--- src/rtl/approx_cmp_pkg.sv ---
// Shared width, comparator resolution and FSM state encoding for the approximate max tracker.
package approx_cmp_pkg;

   localparam int DATA_W = 8;

   // Samples that differ only in the low CMP_LSB bits compare as equal.
   localparam int CMP_LSB = 2;

   typedef enum logic [1:0] {
      IDLE   = 2'd0,
      ACCUM  = 2'd1,
      OUTPUT = 2'd2
   } state_t;

endpackage

--- src/rtl/approx_comparator_8_bit.sv ---
// Approximate magnitude comparator: only the upper DATA_W-CMP_LSB bits take part,
// so values within the same 2^CMP_LSB bucket are reported equal. Flags are one-hot.
module approx_comparator_8_bit
   import approx_cmp_pkg::*;
(
   input  logic [DATA_W-1:0] a,
   input  logic [DATA_W-1:0] b,
   output logic              AeqB,
   output logic              AgtB,
   output logic              AltB
);

   logic [DATA_W-CMP_LSB-1:0] a_hi;
   logic [DATA_W-CMP_LSB-1:0] b_hi;

   assign a_hi = a[DATA_W-1:CMP_LSB];
   assign b_hi = b[DATA_W-1:CMP_LSB];

   assign AeqB = (a_hi == b_hi);
   assign AgtB = (a_hi >  b_hi);
   assign AltB = (a_hi <  b_hi);

endmodule

--- src/rtl/approx_max_tracker.sv ---
// Per-frame maximum tracker built on one approximate comparator.
// Define APPROX_TIE_COUNT_EN to build the tie counter; otherwise tie_cnt is tied to 0.
//
// state  | meaning
// IDLE   | waiting for the first sample of a frame
// ACCUM  | comparing later samples against the running maximum
// OUTPUT | result presented, waiting for out_ready
module approx_max_tracker
   import approx_cmp_pkg::*;
#(
   parameter  int FRAME_LEN = 16,
   localparam int IDX_W     = (FRAME_LEN > 2) ? $clog2(FRAME_LEN) : 1
) (
   input  logic              clk,
   input  logic              rst,
   input  logic [DATA_W-1:0] in_data,
   input  logic              in_valid,
   output logic              in_ready,
   output logic [DATA_W-1:0] out_max,
   output logic [IDX_W-1:0]  out_idx,
   output logic [IDX_W-1:0]  tie_cnt,
   output logic              out_valid,
   input  logic              out_ready
);

   localparam logic [IDX_W-1:0] LAST_CNT = IDX_W'(FRAME_LEN - 1);

   state_t              state_q, state_d;
   logic [IDX_W-1:0]    cnt_q, cnt_d;
   logic [IDX_W-1:0]    idx_q, idx_d;
   logic [DATA_W-1:0]   max_q, max_d;
   logic                valid_q, valid_d;

   logic                accept;
   logic                cmp_eq;
   logic                cmp_gt;
   logic                cmp_lt;

   assign in_ready = (state_q != OUTPUT) && !rst;
   assign accept   = in_valid && in_ready;

   approx_comparator_8_bit u_cmp (
      .a    (in_data),
      .b    (max_q),
      .AeqB (cmp_eq),
      .AgtB (cmp_gt),
      .AltB (cmp_lt)
   );

   always_comb begin
      state_d = state_q;
      cnt_d   = cnt_q;
      idx_d   = idx_q;
      max_d   = max_q;
      valid_d = valid_q;
      case (state_q)
         IDLE: begin
            if (accept) begin
               max_d   = in_data;
               idx_d   = '0;
               cnt_d   = IDX_W'(1);
               state_d = ACCUM;
            end
         end
         ACCUM: begin
            if (accept) begin
               // Strictly greater only, so the earliest of equal samples keeps the index.
               if ({cmp_gt, cmp_eq, cmp_lt} == 3'b100) begin
                  max_d = in_data;
                  idx_d = cnt_q;
               end
               cnt_d = cnt_q + IDX_W'(1);
               if (cnt_q == LAST_CNT) begin
                  state_d = OUTPUT;
                  valid_d = 1'b1;
               end
            end
         end
         OUTPUT: begin
            if (out_ready) begin
               state_d = IDLE;
               valid_d = 1'b0;
               cnt_d   = '0;
            end
         end
         default: begin
            state_d = IDLE;
            valid_d = 1'b0;
         end
      endcase
   end

   always_ff @(posedge clk) begin
      if (rst) begin
         state_q <= IDLE;
         cnt_q   <= '0;
         idx_q   <= '0;
         max_q   <= '0;
         valid_q <= 1'b0;
      end else begin
         state_q <= state_d;
         cnt_q   <= cnt_d;
         idx_q   <= idx_d;
         max_q   <= max_d;
         valid_q <= valid_d;
      end
   end

   assign out_max   = max_q;
   assign out_idx   = idx_q;
   assign out_valid = valid_q;

`ifdef APPROX_TIE_COUNT_EN
   logic [IDX_W-1:0] ties_q, ties_d;
   logic             frame_start;
   logic             frame_step;

   assign frame_start = accept && (state_q == IDLE);
   assign frame_step  = accept && (state_q == ACCUM);

   // At most FRAME_LEN-1 ties per frame, which always fits in IDX_W bits.
   always_comb begin
      ties_d = ties_q;
      if (frame_start) begin
         ties_d = '0;
      end else if (frame_step && cmp_eq) begin
         ties_d = ties_q + IDX_W'(1);
      end
   end

   always_ff @(posedge clk) begin
      if (rst) begin
         ties_q <= '0;
      end else begin
         ties_q <= ties_d;
      end
   end

   assign tie_cnt = ties_q;
`else
   assign tie_cnt = '0;
`endif

endmodule

--- config.mk ---
export PLATFORM = ihp-sg13g2
export DESIGN_NAME = approx_max_tracker
export DESIGN_NICKNAME = d
export VERILOG_FILES = /design/src/rtl/approx_cmp_pkg.sv /design/src/rtl/approx_comparator_8_bit.sv /design/src/rtl/approx_max_tracker.sv
export SDC_FILE = /design/constraint.sdc
export NUM_CORES = 1
export LEC_CHECK = 0
export ABC_AREA = 1
export BUFFER_PORTS_ARGS = -buffer_cell sg13g2_buf_2
export CAP_MARGIN = 15
export CORE_UTILIZATION = 44
export DETAILED_ROUTE_END_ITERATION = 6
export PLACE_DENSITY_LB_ADDON = 0.3
export SLEW_MARGIN = 30
export SYNTH_ARGS = -nofsm -noshare
export SYNTH_HDL_FRONTEND = slang
export SYNTH_SLANG_ARGS = --single-unit
--- constraint.sdc ---
create_clock -name clk -period 0.99 [get_ports clk]
set_input_delay 0.1485 -clock clk [delete_from_list [all_inputs] [get_ports clk]]
set_output_delay 0.1485 -clock clk [all_outputs]
set_load 0.05 [all_outputs]
Word-level counts from Yosys, hierarchy flattened
Cells that the tools add are included.
W data, S select, Z words.

cells by class
  add/subtract/negate cells = 1
  order comparisons = 2
  eq/ne operators = 11
  mux-type cells = 21
  bitwise logic cells = 1
  reduce and logical (&&, ||, !) cells = 10

operators with widths
  kind                   number
  $mux W4                6
  $mux W8                3
  $pmux W8 S2            1
  $reduce_and A4 Y1      4
  $ne A2 B2 Y1 const B   6
  $pmux W4 S3            1
  $mux W2                4
  $pmux W4 S2            1
  $eq A6 B6 Y1           1
  $gt A6 B6 Y1           1
  $lt A6 B6 Y1           1
  $pmux W2 S3            1
  $add A4 B1 Y4 const B  1
  $eq A4 B4 Y1 const B   1
  $eq A3 B3 Y1 const B   1
  $mux W1                3
  $pmux W1 S3            1
  $reduce_bool A3 Y1     1
  $eq A2 B1 Y1 const B   1
  $eq A2 B2 Y1 const B   1
  $logic_and A1 B1 Y1    2
  $logic_not A2 Y1       1
  $reduce_bool A2 Y1     1
  $logic_not A1 Y1       1
  $not A1 Y1             1

word-level totals
  bits in registers = 19
  bits of input ports = 12
  output and inout bits = 18

Longest topological paths before layout
Gate-level depths: netlist of run 1.

  depth in word-level cells = 5
  gate-level depth with buffers = 13
  depth with buffers taken out = 12

By module
From an unflattened synthesis of run 1, not the netlist that was laid out.

second synthesis, totals
  cell total of the unflattened synthesis = 164
  area total of the unflattened synthesis = 2317.0 um2

by module, submodules not included
  module                   times used  cells each  area each (um2)  sequential area each (um2)
  approx_max_tracker       1           126         2001.3           930.8
  approx_comparator_8_bit  1           38          315.7            0.0

Worst setup path before layout of run 1
OpenSTA, ideal clock, no wires.

  kind = reg-to-reg
  start = reg state_q[1]
  end = reg idx_q[1], in the netlist out_idx[1]
  arrival time = 1.001 ns
  data required time = 0.871 ns
  setup slack = -0.131 ns
  stages on the path, launching flop included = 12
  path buffers = 1
  cell sequence = dfrbpq_1 > inv_4 > nor2_2 > nor2_2 > nand2_2 > inv_2 > nand2_2 > inv_2 > nand2_2 > buf_8 > nand2b_2 > nor2b_2

between the ends
  cells in the longest elaborated chain, start to end = 5

ends and longest elaborated chain
  what                                  RTL line                   source
  start, declared                       approx_max_tracker.sv:28   state_t state_q, state_d;
  start signal, assigned                approx_max_tracker.sv:101  state_q <= state_d;
  $ne A2 B2 Y1 *                        approx_max_tracker.sv:39   assign in_ready = (state_q != OUTPUT) && !rst;
  $logic_and A1 B1 Y1 *                 approx_max_tracker.sv:39
  named net in_ready                    approx_max_tracker.sv:18   output logic in_ready,
  $logic_and A1 B1 Y1 *                 approx_max_tracker.sv:40   assign accept = in_valid && in_ready;
  $ne A2 B2 Y1 (no source line)         -
  $reduce_and A4 Y1 (no source line) *  -
  end signal, assigned                  approx_max_tracker.sv:103  idx_q <= idx_d;
  end, declared                         approx_max_tracker.sv:30   logic [IDX_W-1:0] idx_q, idx_d;

The timed path passes the listed nets; every way through them passes the cells marked *.
A chain may end at the register's enable or synchronous reset.

Worst setup path in the final report of run 1
  start = reg max_q[3], in the netlist out_max[3]
  end = reg idx_q[3], in the netlist out_idx[3]

between the ends
  cells in the longest elaborated chain, start to end = 4

ends and longest elaborated chain
  what                                        RTL line                       source
  start, declared                             approx_max_tracker.sv:31       logic [DATA_W-1:0] max_q, max_d;
  start signal, assigned                      approx_max_tracker.sv:104      max_q <= max_d;
  $lt A6 B6 Y1, or another cell as far along  approx_comparator_8_bit.sv:21  assign AltB = (a_hi < b_hi);
  $eq A3 B3 Y1 *                              approx_max_tracker.sv:68       if ({cmp_gt, cmp_eq, cmp_lt} == 3'b100) begin
  $ne A2 B2 Y1 (no source line) *             -
  $reduce_and A4 Y1 (no source line) *        -

Every way passes the cells marked *; elsewhere a longest branch is shown, timed or not.

==> results of run 1 <==
-- power by group --
group          total, mW  internal (mW)  switching (mW)
logic              0.478          0.197           0.281
registers           1.14           1.12          0.0269
clock network      0.412          0.212           0.201
total               2.04           1.53           0.508
-- final cells by class --
class / count / area (um2)
Fill cell: 259 / 1790
Inverter: 25 / 171
Timing Repair Buffer: 57 / 506
Tie cell: 23 / 167
Clock inverter: 1 / 5.44
Clock buffer: 7 / 87.1
Multi-Input combinational cell: 103 / 1070
Sequential cell: 19 / 942
-- per-layer routing --
| layer | GRT usage, % | part of all wire, % | vias up |
|---|---|---|---|
| Metal1 | - | - | 620 |
| Metal2 | 16.0 | 60 | 506 |
| Metal3 | 7.78 | 37 | 36 |
| Metal4 | 0 | 3.1 | 0 |
| Metal5 | 0 | 0 | - |
-- worst paths after layout --
path                   start          to  slack [ns]  depth (start not counted)
setup / recovery  out_max[3]  out_idx[3]       -0.08                         13
hold / removal           rst   out_valid         0.1                          2
setup reg to reg  out_max[3]  out_idx[3]       -0.08                         13
hold reg to reg     cnt_q[1]    cnt_q[1]        0.32                          2
-- metrics by stage --
stage	power (mW)	hold slack [ns]	TNS, ns	setup WS (ns)	utilization (%)
after global routing	2.14	0.0898	-1.72	-0.160	62.2
after detailed placement	1.58	0.296	-0.170	-0.0542	56.4
after global placement	1.57	0.286	0	0.00383	56.4
after CTS	2.00	0.0816	-0.231	-0.0470	59.0
after floorplan	1.47	0.201	-1.47	-0.118	-
final	2.04	0.0985	-0.619	-0.0817	62.2
-- worst max-delay path, cell delays in order (launching register included) --
cell and delay (ns):
dfrbpq_2 0.20, inv_4 0.03, nand2_1 0.06, nand2_2 0.04, nand2_2 0.07, nand2_2 0.05, nand2_2 0.05, nand2_2 0.04
nand2_2 0.04, nand2_2 0.05, nand2_2 0.08, buf_8 0.10, nand2b_1 0.04, nor2b_2 0.10
-- logic make-up after synthesis --
| kind of cell | count (synthesis) |
|---|---|
| AND/OR/NAND/NOR | 89 |
| buffers and inverters | 33 |
| flip-flops | 19 |
| AO/OA/AOI/OAI | 14 |
| other | 2 |
-- timing repair --
| action | CTS | global route |
|---|---|---|
| setup buffers | 2 | 13 |
| pin swaps | 3 | 11 |
| setup endpoints to repair | 15 | 19 |
| gates resized for setup | 3 | 16 |
-- synth_stat cells --
master and n:
nand2_1 31, dfrbpq_1 19, inv_1 18, nand2_2 14
nand3_1 12, nor2b_2 10, a21oi_1 7, nor2_2 6
buf_1 5, inv_4 4, nand2b_1 4, nand2b_2 4
nor2_1 4, inv_2 3, o21ai_1 3, a22oi_1 2
buf_4 2, nor2b_1 2, nor3_1 2, a21o_1 1
a221oi_1 1, buf_8 1, tiehi 1, tielo 1
-- registers in the layout, indices dropped and copies added, names as in the netlist --
| register | flops |
|---|---|
| out_max | 8 |
| out_valid | 1 |
| out_idx | 4 |
| cnt_q | 4 |
| state_q | 2 |
==> flow_summary.yaml, run 1 <==
status:
  status: "complete, but fails checks"
  failed_checks: "negative setup slack"
cells_and_area:
  layout-area-overhead-vs-synth_pct: 35.4
  antenna_cells: 0
  drive_gt1_share_pct: 45.1
  final_area_um2: 2940
  nets: 246
  final_cell_mix: "29 x buf_2, 27 x buf_1, 24 x nand2_2"
  layout_commonest_cell: "buf_2"
  final_cells: 235
setup_path:
  crit_arrival_ns: 1.14
  required_ns: 1.06
  cp_max_fo: 7
  cp-start-kind: "register"
  critical_path_class: "register to register"
  cp-end-kind: "register"
logic_synthesis:
  avgSynthCellArea_um2: 13.9
  synth.largest_area_cell: "dfrbpq_1"
  synthSimpleGateAreaFrac_pct: 38.5
  synth_top_area_share_pct: 42.8
  synth.area.top_cells: "dfrbpq_1 43%, nand2_1 10%, nand2_2 7.0%"
  synth_comb_area_leader: "simple AND/OR/NAND/NOR gates"
  synth_xor_area_share_pct: 0
  synth_compound_area_share_pct: 6.42
  synthMuxAreaShare_pct: 0
  ys_warn_count: 1
  netlist_instances: 157
  synthesis.area_um2: 2180
  yosysSeqAreaShare_pct: 42.8
  ys_seq_elements: 19
  synth_cell_types: 24
clock_network:
  clk_latency_ns: 0.20
  cts_buffers: 5
  h-tree-depth: 2
  cts_root_buf: "buf_4"
  cts.clk_slew.worst_paths_ns: 0.05
  cts_tree: "built"
  cts_buffer_depth: 2
  cts_hold_buf: 0
  clock-sinks: 19
timing:
  hold_violations: 0
  drv_slew: 0
  tightest_slew_ns: 0.151
  worst_slack_ns: -0.0817
  max-slew-margin-rel_pct: 94.0
  fmax_mhz: 933
  rsz0062_at_grt: "true"
  period_minus_slack_ns: 1.07
  skew_ns: 0.0104
  drv_fanout: 0
  min_period_over_period_pct: 108
  setup_viol: 12
place:
  dp_hpwl_um: 3230
  dpl_cell_area_um2: 2670
  dpl.cell_count: 213
  place_congestion: 0.490
  io_buffers: 25
global_routing:
  grt_pass1_wl_um: 6800
  antenna_found_initial: 0
  grt_overflow: 0
  grtUsageTotal_pct: 5.69
  first_global_vias: 1132
  grt_max_degree: 8
die:
  taps: 0
  dieArea_um2: 11100
  start_util_pct: 45.9
  row_count: 18
  ios: 30
  core_area_um2: 4740
  die_h_um: 105
  die_x_um: 105
hold_path:
  hold_path.class: "primary input to register"
routing:
  dr_wl_metal4_um: 133
  metal3_length_um: 1610
  num_vias: 1162
  post_drt_wl_per_cell_um: 18.5
  wirelength_um: 4360
  viasPerCell: 4.94
  postRouteAntennaNets: 0
  drt-pass1-iter-count: 4
  wl_metal2_um: 2620
  drc_errors: 0
  drt_iter0_markers: 135
power_and_ir_drop:
  peakVddDrop_mv: 10.3
  p_leak_nw: 130
  powerDensity_nw_per_um2: 691
flow_run:
  maxCapViolCount: 0
(Power assumes the default switching activity.)
==> run 2: changes to the inputs <==
==> constraint.sdc (replaced) <==
create_clock -name clk -period 1.25 [get_ports clk]
set_input_delay 0.1875 -clock clk [delete_from_list [all_inputs] [get_ports clk]]
set_output_delay 0.1875 -clock clk [all_outputs]
set_load 0.05 [all_outputs]
==> flow_summary.yaml, run 2 (synthesis results as in run 1) <==
status:
  status: "finished, final reports clean"
place:
  dpl.cell_count: 201
  place_congestion: 0.474
  io_buffers: 25
  place_ws_ns: 0.121
  dp_hpwl_um: 2950
timing:
  drv_fanout: 0
  setup_viol: 0
  period_minus_slack_ns: 1.13
  min_period_over_period_pct: 90.5
  hold_violations: 0
  worst_slack_ns: 0.119
  fmax_mhz: 884
  drv_slew: 0
  skew_ns: 0.00695
  tns_ns: 0
  max-slew-margin-rel_pct: 93.6
  rsz0062_at_grt: "false"
  tightest_slew_ns: 0.160
  holdWs_ns: 0.134
setup_path:
  critical_path_class: "register to register"
  crit_path_cell_trace: "inv_4, nor2_2, nor2_2, nand2_2, inv_2, nand2_2, inv_2, buf_1, nand3_1, nand2_1, nor2b_2"
  cp_num_buf_inv: 4
  rr_endpoint: "out_max[5]"
  critical_path.slowest_cell: "dfrbpq_1"
  cp-start-kind: "register"
  ff2ff_setup_slack_ns: 0.12
  cp.depth: 11
  worst_r2r_path_depth: 11
  crit_arrival_ns: 1.21
  cp-end-kind: "register"
  cpPeakStageDelay_ns: 0.22
  r2r_start: "state_q[1]"
  cp_max_fo: 8
  critPathTopFamily: "simple AND/OR/NAND/NOR gates"
  required_ns: 1.33
global_routing:
  grt_pass1_wl_um: 5770
  grtUsageTotal_pct: 4.91
  first_global_vias: 1019
  grt_max_degree: 9
  grt_overflow: 0
  antenna_found_initial: 0
power_and_ir_drop:
  peakVddDrop_mv: 7.08
  p_leak_nw: 144
  powerDensity_nw_per_um2: 575
die:
  die_x_um: 105
  start_util_pct: 45.9
  taps: 0
  row_count: 18
  ios: 30
  core_area_um2: 4740
  die_h_um: 105
  dieArea_um2: 11100
cells_and_area:
  seq_area_um2: 931
  largest_reg_flops: 8
  multiInputGateArea_um2: 978
  final_cells: 207
  nets: 220
  antenna_cells: 0
  layout_commonest_cell: "nand2_1"
  layout-area-overhead-vs-synth_pct: 19.7
  drive_gt1_share_pct: 34.8
  fill_cells: 281
  final_cell_mix: "31 x nand2_1, 25 x buf_2, 19 x inv_1, 19 x dfrbpq_1, 19 x tiehi"
  fin_util_pct: 55.0
clock_network:
  cts.clk_slew.worst_paths_ns: 0.04
  cts_buffer_depth: 2
  cts_resized: 0
  clk_latency_ns: 0.19
  cts_tree: "built"
  clock-sinks: 19
  h-tree-depth: 2
  cts_hold_buf: 0
  cts_root_buf: "buf_4"
  cts_buffers: 5
  postCtsSetupRepairBufs: 0
routing:
  drt-pass1-iter-count: 4
  wirelength_um: 3550
  post_drt_wl_per_cell_um: 17.2
  drc_errors: 0
  num_vias: 987
  viasPerCell: 4.77
  drt_iter0_markers: 54
  postRouteAntennaNets: 0
hold_path:
  hold_path.class: "primary input to register"
  min_path_cells: 2
  min_from: "rst"
  hold_end: "state_q[1]"
flow_run:
  maxCapViolCount: 0
==> run 2: changes by cell type in the layout (fill, tap and decap cells not counted), sizes merged <==
cell  delta
buf     -28
==> run 2: worst reg2reg max path: cells and delay by family (launching register included) <==
family                 cells  stage delay [ns]
and+or+nand+nor            7             0.44
buffers and inverters      4             0.35
DFF                        1             0.22
==> run 2: metrics by stage <==
step,cell area [um2],total power [mW]
final,2600,1.50
after global routing,2600,1.58
after CTS,2600,1.52
after detailed placement,2530,1.22
after global placement,2530,1.22
after floorplan,2330,1.15
==> run 2: report_power, final <==
group,internal (mW),switching (mW)
Combinational,0.122,0.186
Sequential,0.882,0.0224
Clock,0.149,0.137
==> run 2: layout make-up <==
class	count	share of cell area [%]
flip-flops and latches	19	35.7
tie cells	23	6.41
repair buffers	31	11.0
clock inverters	1	0.209
inverters	25	6.27
clock buffers	5	2.79
multi-input cells	103	37.6
==> run 2: worst max-delay path by stage <==
stage,startpoint,to,slack (ns)
2_1_floorplan,state_q[1],out_idx[1],0.13
3_3_place_gp,in_data[3],out_max[2],0.14
3_5_place_dp,in_data[4],out_max[5],0.12
4_1_cts,state_q[1],out_max[5],0.12
5_1_grt,state_q[0],out_max[4],0.02
6_report,state_q[1],out_max[5],0.12
==> run 2: metal layers <==
| layer | track usage (%) | wire, um | vias up | share of wire, % |
|---|---|---|---|---|
| Metal4 | 0 | 64 | 0 | 1.8 |
| Metal2 | 12.9 | 1970 | 409 | 55 |
| Metal3 | 7.45 | 1520 | 10 | 43 |
| Metal5 | 0 | 0 | - | 0 |
| Metal1 | - | - | 568 | - |
